### config.mk
export PLATFORM = asap7
export DESIGN_NAME = vedic3_seq_mult
export DESIGN_NICKNAME = d
export VERILOG_FILES = /design/src/rtl/vedic3_seq_mult.sv
export SDC_FILE = /design/constraint.sdc
export NUM_CORES = 1
export LEC_CHECK = 0
export BUFFER_PORTS_ARGS = -buffer_cell BUFx2_ASAP7_75t_R
export CAP_MARGIN = 30
export CORE_MARGIN = 1
export CORE_UTILIZATION = 35
export CORNER = TC
export DETAILED_ROUTE_END_ITERATION = 12
export PLACE_DENSITY_LB_ADDON = 0.08
export SETUP_SLACK_MARGIN = 30.0
export SLEW_MARGIN = 20
export SYNTH_ARGS = -nofsm -noshare
export SYNTH_HDL_FRONTEND = slang
export SYNTH_SLANG_ARGS = --single-unit
### constraint.sdc
# times in ps, capacitances in fF
create_clock -name clk -period 380 [get_ports clk]
set_clock_uncertainty 20 [all_clocks]
set_input_delay 0 -clock clk [delete_from_list [all_inputs] [get_ports clk]]
set_output_delay 0 -clock clk [all_outputs]
set_load 2 [all_outputs]
### src/rtl/vedic3_seq_mult.sv
// vedic3_seq_mult: sequential unsigned multiplier that computes a W x W product
// (W = 3*NDIG) from NDIG*NDIG digit-by-digit partial products. Each partial
// product comes from one shared 3x3 vedic core, one product per cycle.
//
// Ports:
//   clk, rst_n           clock, asynchronous active-low reset
//   in_valid / in_ready  operand handshake (a_in, b_in unsigned, W bits)
//   abort                synchronous cancel of the operation in progress
//   out_valid/out_ready  result handshake (product_out unsigned, 2W bits)
//   busy                 operation in progress or result waiting

// 3x3 vedic (vertical and crosswise) multiplier core.
module vedic3x3_core (
  input  logic [2:0] a,
  input  logic [2:0] b,
  output logic [5:0] p
);
  logic [5:0] c0, c1, c2, c3, c4;

  // Column sums of the crosswise digit products, weighted by column position.
  assign c0 = 6'(a[0] & b[0]);
  assign c1 = 6'(a[1] & b[0]) + 6'(a[0] & b[1]);
  assign c2 = 6'(a[2] & b[0]) + 6'(a[1] & b[1]) + 6'(a[0] & b[2]);
  assign c3 = 6'(a[2] & b[1]) + 6'(a[1] & b[2]);
  assign c4 = 6'(a[2] & b[2]);

  assign p = c0 + (c1 << 1) + (c2 << 2) + (c3 << 3) + (c4 << 4);
endmodule

module vedic3_seq_mult #(
  parameter int NDIG = 3
) (
  input  logic                clk,
  input  logic                rst_n,
  input  logic                in_valid,
  output logic                in_ready,
  input  logic [3*NDIG-1:0]   a_in,
  input  logic [3*NDIG-1:0]   b_in,
  input  logic                abort,
  output logic                out_valid,
  input  logic                out_ready,
  output logic [6*NDIG-1:0]   product_out,
  output logic                busy
);
  localparam int W  = 3 * NDIG;
  localparam int PW = 2 * W;
  localparam int IW = (NDIG > 1) ? $clog2(NDIG) : 1;

  typedef enum logic [1:0] {IDLE, RUN, DONE} state_t;

  state_t          state;
  logic [IW-1:0]   i_idx;
  logic [IW-1:0]   j_idx;
  logic            issue_en;
  logic [W-1:0]    a_reg;
  logic [W-1:0]    b_reg;
  logic [2:0]      a_dig;
  logic [2:0]      b_dig;
  logic [5:0]      core_p;
  logic [PW-1:0]   pp_shift;
  logic [PW-1:0]   pp_p1;
  logic            vld_p1;
  logic            last_p1;
  logic [PW-1:0]   acc;
  logic            accept;
  logic            last_step;
  logic            j_wrap;

  assign accept    = (state == IDLE) && in_valid && !abort;
  assign j_wrap    = (j_idx == IW'(NDIG - 1));
  assign last_step = j_wrap && (i_idx == IW'(NDIG - 1));

  assign a_dig = a_reg[3*i_idx +: 3];
  assign b_dig = b_reg[3*j_idx +: 3];

  vedic3x3_core u_core (
    .a (a_dig),
    .b (b_dig),
    .p (core_p)
  );

  // Partial product weighted by its digit position 3*(i+j), full 2W width.
  assign pp_shift = PW'(core_p) << (3 * (int'(i_idx) + int'(j_idx)));

  // Stage p0 -> p1: operand capture and registered partial product.
  always_ff @(posedge clk) begin
    if (accept) begin
      a_reg <= a_in;
      b_reg <= b_in;
    end
    if (state == RUN && issue_en) begin
      pp_p1 <= pp_shift;
    end
  end

  // Control and accumulator (stage p1 -> result).
  always_ff @(posedge clk or negedge rst_n) begin
    if (!rst_n) begin
      state    <= IDLE;
      i_idx    <= '0;
      j_idx    <= '0;
      issue_en <= 1'b0;
      vld_p1   <= 1'b0;
      last_p1  <= 1'b0;
      acc      <= '0;
    end else begin
      case (state)
        IDLE: begin
          vld_p1  <= 1'b0;
          last_p1 <= 1'b0;
          if (accept) begin
            state    <= RUN;
            acc      <= '0;
            i_idx    <= '0;
            j_idx    <= '0;
            issue_en <= 1'b1;
          end
        end
        RUN: begin
          if (abort) begin
            state    <= IDLE;
            acc      <= '0;
            i_idx    <= '0;
            j_idx    <= '0;
            issue_en <= 1'b0;
            vld_p1   <= 1'b0;
            last_p1  <= 1'b0;
          end else begin
            vld_p1  <= issue_en;
            last_p1 <= issue_en && last_step;
            // j inner, i outer; issuing stops after the final digit pair.
            if (issue_en) begin
              if (j_wrap) begin
                j_idx <= '0;
                if (last_step) begin
                  i_idx    <= '0;
                  issue_en <= 1'b0;
                end else begin
                  i_idx <= i_idx + 1'b1;
                end
              end else begin
                j_idx <= j_idx + 1'b1;
              end
            end
            if (vld_p1) begin
              acc <= acc + pp_p1;
              if (last_p1) state <= DONE;
            end
          end
        end
        DONE: begin
          // abort wins over a pending handshake: the result is dropped.
          if (abort) begin
            state <= IDLE;
            acc   <= '0;
          end else if (out_ready) begin
            state <= IDLE;
          end
        end
        default: state <= IDLE;
      endcase
    end
  end

  assign in_ready    = (state == IDLE);
  assign out_valid   = (state == DONE);
  assign busy        = (state == RUN) || (state == DONE);
  assign product_out = acc;
endmodule
==> flow_summary.ini, run 1 <==
[global_routing]
grt_pass1_wl_um = 2470
grt_pass1_vias = 5189
grt_max_degree = 37
grt_overflow = 0
track_usage_pct = 7.80

[clock_network]
clk_latency_ps = 64
clk_pin_slew_ps = 24
cts_buffer_depth = 2
numCtsBuffers = 9
cts_tree = built
cts_max_level = 3
root_buffer = BUFx4
cts_sinks = 63

[detailed_routing]
via_per_inst = 6.51
drt_iter0_markers = 92
wl_m2_um = 657
vias = 5485
wl_per_cell_um = 1.87
ant_nets = 0
drt-total-wl_um = 1580
remaining_drc_errors = 0
wl_m4_um = 72
dr.pass1.iters = 4
wl_m3_um = 815

[floorplanning]
die_h_um = 15.8
die_w_um = 15.8
ios = 44
start_util_pct = 35.8
core_area_um2 = 185
dieArea_um2 = 249
rows = 50

[timing]
hold_viol = 0
maxSlewViolCount = 0
fin_crit_ps = 377
rsz0062_at_grt = yes
finalCritPeriodShare_pct = 99.2
setup_viol = 0
worstMarginPinSlew_ps = 138
fmax_ghz = 2.65
maxSlewHeadroom_pct = 56.8
final.setup.tns_ps = 0

[setup_path]
crit_family = compound AO/OA/AOI/OAI gates
setup.worst_path.start_class = flip-flop
reg2reg_slack_ps = 3
crit_path_cell_trace = BUFx3 > AND2x4 > AO211x2 > AND2x4 > OR4x1 > AO221x1 > AND2x2 > AO221x1 > AO222x2
r2r-end = pp_p1[7]
cp-end-kind = flip-flop
cpPeakStageDelay_ps = 77
crit_fanout = 7
worstPathRequired_ps = 418
path_buf_inv = 1
rr_startpoint = j_idx[0]
r2r_cells = 9
setup.worst_path.class = flip-flop to flip-flop
arrival_ps = 415
slowest_stage = DFFASRHQNx1

[cells_and_area]
fin_area_um2 = 87.8
final_nets = 761
synthToLayoutAreaGrowth_pct = 32.4
antennaDiodeCount = 0
final_layout_size_suffix_gt1_share_pct = 53.7

[flow_run]
maxCapViolCount = 0

[placed_design]
dpl.hpwl_um = 1150
numPortBuffers = 43
gp_congestion = 0.559
place_area_um2 = 75.9

[yosys]
syn-instance-count = 510
async_flop_share_pct = 42.9
yosys.area.top_type_share_pct = 15.8
synth_top_cell_by_area = DFFHQNx1
yosys-top-cells-area = DFFHQNx1 (16%), DFFASRHQNx1 (15%), AO21x1 (6.3%), AND2x2 (4.9%), XNOR2x2 (4.8%)
synth-seq-cells = 63
synth_seq_area_share_pct = 31.3
ys_warn_count = 1
synth_ff_type = DFFHQNx1
syn_area_um2 = 66.3
syn_area_per_cell_um2 = 0.130
synth.distinct_cells = 42

[min_path]
min_from = a_in[3]
min_to = a_reg[3]
min_path_cells = 6
hp-class = input pin to flip-flop

[pwr]
power_leakage_nw = 81.2
ir_worst_vdd_uv = 3140
power.density_nw_per_um2 = 10600
total_power_mw = 0.932

[run_status]
run_status = completed
cell type report:
cell class                      count  area (µm²)
Tie cell                           27        1.18
Tap cell                          100        2.92
Multi-Input combinational cell    374        42.1
Sequential cell                    63        20.7
Clock buffer                       12        1.53
Inverter                           52        2.36
Clock inverter                      4       0.292
Fill cell                         983        97.4
Timing Repair Buffer              211        16.7
worst max-delay path by stage:
| stage | startpoint | end | depth (start not counted) |
|---|---|---|---|
| after global routing | j_idx[0] | pp_p1[17] | 10 |
| after global placement | j_idx[0] | pp_p1[11] | 8 |
| final | j_idx[0] | pp_p1[7] | 9 |
| after CTS | j_idx[0] | pp_p1[7] | 9 |
| after floorplan | product_out[2] | product_out[17] | 8 |
| after detailed placement | j_idx[0] | pp_p1[17] | 9 |
synth_stat cells, drive strengths merged, types with 6 or more instances:
master     count
OR4            6
OR2           19
AO32          15
OA211         10
AND3          18
AO21          48
INV           52
OR3           20
AO221          8
OAI21         13
MAJ           13
DFFHQN        36
NAND2         20
XOR2          14
BUF           20
AND4          10
AO22          13
OA21          23
AND2          38
DFFASRHQN     27
NOR2          31
XNOR2         20
worst register-to-register path: stages (launching register included):
cell and delay (ps):
DFFASRHQNx1 77, BUFx3 29, AND2x4 19, AO211x2 27
AND2x4 24, OR4x1 34, AO221x1 32, AND2x2 25
AO221x1 39, AO222x2 45
layer usage:
metal | vias up | track usage, % | part of all wire (%)
M1 | 2245 | - | -
M7 | - | 0 | 0
M3 | 174 | 16.9 | 52
M4 | 36 | 1.88 | 4.6
M2 | 3030 | 17.1 | 42
M6 | 0 | 0 | 0
M5 | 0 | 1.79 | 1.8
cells in the final DEF, fill, tap and decap left out, types with 15 or more instances in the layout:
cell         Yosys  layout
BUFx2           14     145
BUFx3            5      60
AO21x1          48      48
INVx1           49      46
DFFHQNx1        36      36
AND2x2          37      33
NOR2x1          31      31
DFFASRHQNx1     27      27
TIEHIx1          1      27
OA21x2          23      23
XNOR2x2         20      20
OR2x2           19      19
NAND2x1         20      18
AND3x1          18      18
OR3x1           20      18
AO32x1          15      15
kinds of logic (layout without fill, tap and decap cells):
kind of cell	after synthesis	in the layout	synth area share, %
xor gates and xnor gates	34	34	8.22
and+or+nand+nor	170	170	23.5
adders and majority gates	13	13	2.57
AOI/OAI and AO/OA	157	157	28.4
DFF	63	63	31.3
buffers and inverters	72	279	5.91
other	1	27	0.0659
stage by stage:
stage          util, %  hold WS [ps]  worst slack (ps)  instances
2_1_floorplan        -         -41.2              2.01        536
3_3_place_gp      41.0          4.84              7.39        702
3_5_place_dp      41.0          5.02            -0.957        702
4_1_cts           46.8         0.439              4.05        834
5_1_grt           47.4         0.138             -5.46        843
6_report          47.4          3.74              3.04        843
where the power goes:
group / leakage [nW] / switching (mW) / internal (mW)
Clock: 2.30 / 0.0785 / 0.0795
Sequential: 12.1 / 0.0303 / 0.218
Combinational: 66.8 / 0.246 / 0.279
Total: 81.2 / 0.355 / 0.577
timing repair:
action / 4_1_cts / 5_1_grt
setup endpoints to repair: 23 / 25
setup buffers: 17 / 6
gates resized for setup: 7 / 8
endpoints found under the hold margin: 55 / 3
hold buffers: 99 / 3
pin swaps: 29 / 29
Power figures use the tool's default switching activity.
==> run 2, diff against run 1 <==
BUFFER_PORTS_ARGS = -buffer_cell BUFx4_ASAP7_75t_R   (was -buffer_cell BUFx2_ASAP7_75t_R)
==> flow_summary.ini, run 2 (synthesized netlist as in run 1, its figures left out) <==
[pwr]
ir_worst_vdd_uv = 3040
power_leakage_nw = 83.2
p_clk_share_pct = 14.7
p_comb_share_pct = 58.3
p_switching_mw = 0.361
total_power_mw = 0.921
intPower_mw = 0.559
power.density_nw_per_um2 = 10500
pwr-share-seq_pct = 26.9
power_switching_share_pct = 39.2

[floorplanning]
die_h_um = 15.8
core_area_um2 = 185
ios = 44
start_util_pct = 35.8
die_w_um = 15.8
rows = 50
dieArea_um2 = 249

[timing]
rsz0062_at_grt = yes
fmax_ghz = 2.65
setup_viol = 0
fin_crit_ps = 378
finalHoldWorstSlack_ps = -0.000958
worstMarginPinSlew_ps = 135
maxSlewViolCount = 0
final.setup.tns_ps = 0
maxSlewHeadroom_pct = 57.7
hold_viol = 0
finalCritPeriodShare_pct = 99.5

[detailed_routing]
vias = 5456
remaining_drc_errors = 0
drt-total-wl_um = 1560
drt_iter0_markers = 129
wl_per_cell_um = 1.87
ant_nets = 0
dr.pass1.iters = 4
via_per_inst = 6.55

[clock_network]
cts_max_level = 3
cts_sinks = 63
clk_pin_slew_ps = 25
clk_latency_ps = 64
root_buffer = BUFx4
cts_buffer_depth = 2
cts_tree = built
numCtsBuffers = 9

[global_routing]
top_usage_layer = M3
grtUsagem3_pct = 17.0
m4_usage_pct = 1.72
grt_overflow = 0
track_usage_pct = 7.81
grtUsagem2_pct = 16.8
grt_pass1_vias = 5277
grt_pass1_wl_um = 2490
grt_max_degree = 37

[placed_design]
gp_congestion = 0.556
numPortBuffers = 43
dpl.hpwl_um = 1150

[min_path]
hp-class = input pin to async pin

[cells_and_area]
final_nets = 751
final_layout_size_suffix_gt1_share_pct = 53.2
most-common-layout-cells = BUFx2 (87), BUFx3 (65), BUFx4 (52)
synthToLayoutAreaGrowth_pct = 32.6
final_common_cell = BUFx2
antennaDiodeCount = 0

[setup_path]
r2r_cells = 9
slowest_stage = DFFASRHQNx1
crit_family = compound AO/OA/AOI/OAI gates
worstSetupEndpoint = pp_p1[11]
cp-startpoint = j_idx[0]
path_buf_inv = 1
setup.worst_path.start_class = flip-flop
rr_startpoint = j_idx[0]
r2r-end = pp_p1[11]
cpPeakStageDelay_ps = 79
arrival_ps = 416
worstPathRequired_ps = 418
cp-end-kind = flip-flop
crit_path_cell_trace = BUFx3 > AND2x4 > AO211x2 > AND2x4 > OR4x1 > AO221x1 > AND2x2 > AO221x1 > AO222x2
cp.depth = 9
reg2reg_slack_ps = 2
setup.worst_path.class = flip-flop to flip-flop
crit_fanout = 7

[flow_run]
maxCapViolCount = 0

[run_status]
run_status = finished, violations left
violations = negative hold slack
## run 2: cell count changes in the layout (fill, tap and decap cells not counted), moves of 2 or more
cell	before	now
BUFx2	145	87
BUFx4	9	52
BUFx3	60	65
BUFx10	3	0
AO21x1	48	46
AO21x2	0	2
## run 2: final cells by class
class	count	area (µm²)
fill	961	97.2
multi-input combinational	374	42.0
sequential	63	20.7
timing repair buffer	201	17.3
tap	100	2.92
inverter	52	2.35
tie	27	1.18
clock buffer	9	0.919
clock inverter	7	0.583
## run 2: how the worst min path moves through the flow
stage | start | endpoint | slack [ps] | cells after the start
2_1_floorplan | rst_n | i_idx[0] | -41 | 0
3_3_place_gp | rst_n | product_out[7] | -3 | 1
3_5_place_dp | rst_n | product_out[7] | -3 | 1
4_1_cts | out_ready | state[1] | 2 | 7
5_1_grt | rst_n | product_out[7] | 2 | 5
6_report | rst_n | product_out[7] | -0.001 | 5
## run 2: worst register-to-register path, stage delays in order, from the launching register on
cell         delay, ps
DFFASRHQNx1         79
BUFx3               29
AND2x4              19
AO211x2             27
AND2x4              25
OR4x1               34
AO221x1             32
AND2x2              24
AO221x1             38
AO222x2             45
## run 2: metal layers
| layer | vias to the layer above | wire [µm] |
|---|---|---|
| M6 | 0 | 0 |
| M1 | 2225 | - |
| M4 | 34 | 71 |
| M5 | 0 | 33 |
| M3 | 175 | 824 |
| M7 | - | 0 |
| M2 | 3022 | 632 |
## run 2: power groups by stage
stage | logic, mW | clock network (mW) | registers, mW
5_1_grt | 0.561 | 0.144 | 0.251
6_report | 0.537 | 0.136 | 0.248
3_3_place_gp | 0.466 | 0 | 0.255
3_5_place_dp | 0.468 | 0 | 0.256
2_1_floorplan | 0.380 | 0 | 0.256
4_1_cts | 0.522 | 0.138 | 0.249
## run 2: timing repair
action / CTS / global route
resized for setup: 9 / 8
pin swaps: 25 / 36
hold endpoints to repair: 55 / 0
setup endpoints to repair: 23 / 26
hold buffers: 87 / 0
setup buffers: 18 / 10
## run 2: per-stage QoR
step | worst slack, ps | utilization [%] | cells | cell area [µm²]
after global placement | 5.85 | 41.6 | 702 | 77.1
after floorplan | 2.01 | - | 536 | 67.7
after CTS | 4.03 | 46.9 | 823 | 86.8
after global routing | -6.78 | 47.5 | 833 | 88.0
final | 2.06 | 47.5 | 833 | 88.0
after detailed placement | -0.559 | 41.6 | 702 | 77.1
==> run 3, diff against run 2 <==
BUFFER_PORTS_ARGS = -buffer_cell BUFx3_ASAP7_75t_R   (was -buffer_cell BUFx4_ASAP7_75t_R)
HOLD_SLACK_MARGIN = 15.0   (was not set)
SKIP_LAST_GASP = 1   (was not set)
==> flow_summary.ini, run 3 (synthesized netlist as in run 1, its figures left out) <==
[min_path]
min_to = a_reg[0]
hp-class = input pin to flip-flop
min_from = a_in[0]
min_path_cells = 7

[detailed_routing]
wl_m2_um = 630
wl_per_cell_um = 1.84
via_per_inst = 6.46
drt_iter0_markers = 153
drt-total-wl_um = 1600
remaining_drc_errors = 0
vias = 5607
dr.pass1.iters = 3
wl_m4_um = 82
ant_nets = 0
wl_m3_um = 850

[clock_network]
clk_latency_ps = 65
cts_max_level = 3
cts_tree = built
numCtsBuffers = 9
cts_sinks = 63
clk_pin_slew_ps = 26
cts_buffer_depth = 2
root_buffer = BUFx4

[setup_path]
crit_fanout = 7
crit_family = simple AND/OR/NAND/NOR gates
cp-end-kind = flip-flop
r2r_cells = 8
cpPeakStageDelay_ps = 76
rr_startpoint = j_idx[0]
r2r-end = pp_p1[7]
cp-startpoint = j_idx[0]
worstPathRequired_ps = 419
arrival_ps = 420
reg2reg_slack_ps = -0.9
path_buf_inv = 1
slowest_stage = DFFASRHQNx1
setup.worst_path.class = flip-flop to flip-flop
crit_path_cell_trace = INVx2 > OR3x1 > AND2x2 > OR4x1 > AO221x1 > AND2x2 > AO221x1 > AO222x2
setup.worst_path.start_class = flip-flop

[cells_and_area]
multi_input_area_um2 = 41.9
final_common_cell = BUFx2
post-route-util_pct = 48.4
final_nets = 786
antennaDiodeCount = 0
fillers = 978
ff_latch_area_um2 = 20.7
layoutNonFillerInstCount = 868
synthToLayoutAreaGrowth_pct = 35.1
most-common-layout-cells = BUFx2 (128), BUFx3 (103), AO21x1 (48)
final_layout_size_suffix_gt1_share_pct = 54.7

[run_status]
run_status = finished, violations left
violations = negative setup slack

[pwr]
power_switching_share_pct = 39.6
ir_worst_vdd_uv = 2580
power.density_nw_per_um2 = 10100
pwr-share-seq_pct = 27.5
power_leakage_nw = 83.6
p_switching_mw = 0.359
p_comb_share_pct = 57.7
intPower_mw = 0.548
p_clk_share_pct = 14.9
total_power_mw = 0.907

[floorplanning]
die_w_um = 15.8
ios = 44
core_area_um2 = 185
die_h_um = 15.8
rows = 50
start_util_pct = 35.8
dieArea_um2 = 249

[global_routing]
track_usage_pct = 7.92
grt_pass1_vias = 5291
grt_overflow = 0
grt_max_degree = 37
grt_pass1_wl_um = 2490

[timing]
worst_slack_ps = -0.863
hold_viol = 0
finalCritPeriodShare_pct = 100
fmax_ghz = 2.63
finalHoldWorstSlack_ps = 19.6
maxSlewHeadroom_pct = 64.0
setup_viol = 2
maxSlewViolCount = 0
fin_crit_ps = 381
worstMarginPinSlew_ps = 115
rsz0062_at_grt = yes

[placed_design]
post-place-cells = 702
numPortBuffers = 43
dpl.hpwl_um = 1140
gp_congestion = 0.559
place_ws_ps = 2.24

[flow_run]
maxCapViolCount = 0
[run 3: cell types whose count changed in the layout (fill, tap and decap cells not counted)]
cell | previous run | this run
AND2x2 | 34 | 35
AND2x4 | 4 | 3
AO21x1 | 46 | 48
AO21x2 | 2 | 0
AO22x1 | 6 | 8
AO22x2 | 7 | 5
BUFx2 | 87 | 128
BUFx3 | 65 | 103
BUFx4 | 52 | 9
BUFx6f | 6 | 5
OR3x1 | 18 | 19
OR3x2 | 2 | 1
[run 3: final cells by class]
| class | count | share of cell area, % |
|---|---|---|
| Tie cell | 27 | 1.32 |
| Timing Repair Buffer | 236 | 21.3 |
| Sequential cell | 63 | 23.1 |
| Inverter | 52 | 2.62 |
| Multi-Input combinational cell | 374 | 46.7 |
| Tap cell | 100 | 3.25 |
| Clock buffer | 9 | 1.02 |
| Clock inverter | 7 | 0.651 |
[run 3: timing repair]
action                                 4_1_cts  5_1_grt
hold buffers                               125        3
setup endpoints to repair                   23       26
gates resized for setup                      6        3
pin swaps                                   29       24
endpoints found under the hold margin       64        3
setup buffers                               16        6
[run 3: stage by stage]
stage,TNS (ps),area (µm²)
2_1_floorplan,0,67.7
3_3_place_gp,0,76.5
3_5_place_dp,0,76.5
4_1_cts,0,88.7
5_1_grt,-13.9,89.6
6_report,-1.48,89.6
[run 3: layer usage]
metal	track usage (%)	part of all wire, %	vias up
M4	2.28	5.1	34
M7	0	0	-
M5	1.88	2.0	0
M1	-	-	2295
M6	0	0	0
M2	16.1	39	3096
M3	17.8	53	182
[run 3: how the worst max path moves through the flow]
| stage | endpoint | slack (ps) | cells after the start |
|---|---|---|---|
| 2_1_floorplan | product_out[17] | 2 | 8 |
| 3_3_place_gp | pp_p1[11] | 8 | 8 |
| 3_5_place_dp | pp_p1[11] | 2 | 8 |
| 4_1_cts | pp_p1[11] | 3 | 9 |
| 5_1_grt | pp_p1[7] | -6 | 9 |
| 6_report | pp_p1[7] | -0.9 | 8 |
[run 3: worst register-to-register path, stage delays in order, from the launching register on]
cell         delay [ps]
DFFASRHQNx1          76
INVx2                25
OR3x1                42
AND2x2               31
OR4x1                39
AO221x1              31
AND2x2               25
AO221x1              39
AO222x2              46
[run 3: power by group through the flow]
stage                     combinational (mW)  sequential [mW]  clock, mW
after floorplan                        0.380            0.256          0
after global placement                 0.464            0.257          0
after detailed placement               0.466            0.257          0
after CTS                              0.512            0.249      0.138
after global routing                   0.544            0.251      0.145
final                                  0.523            0.249      0.135
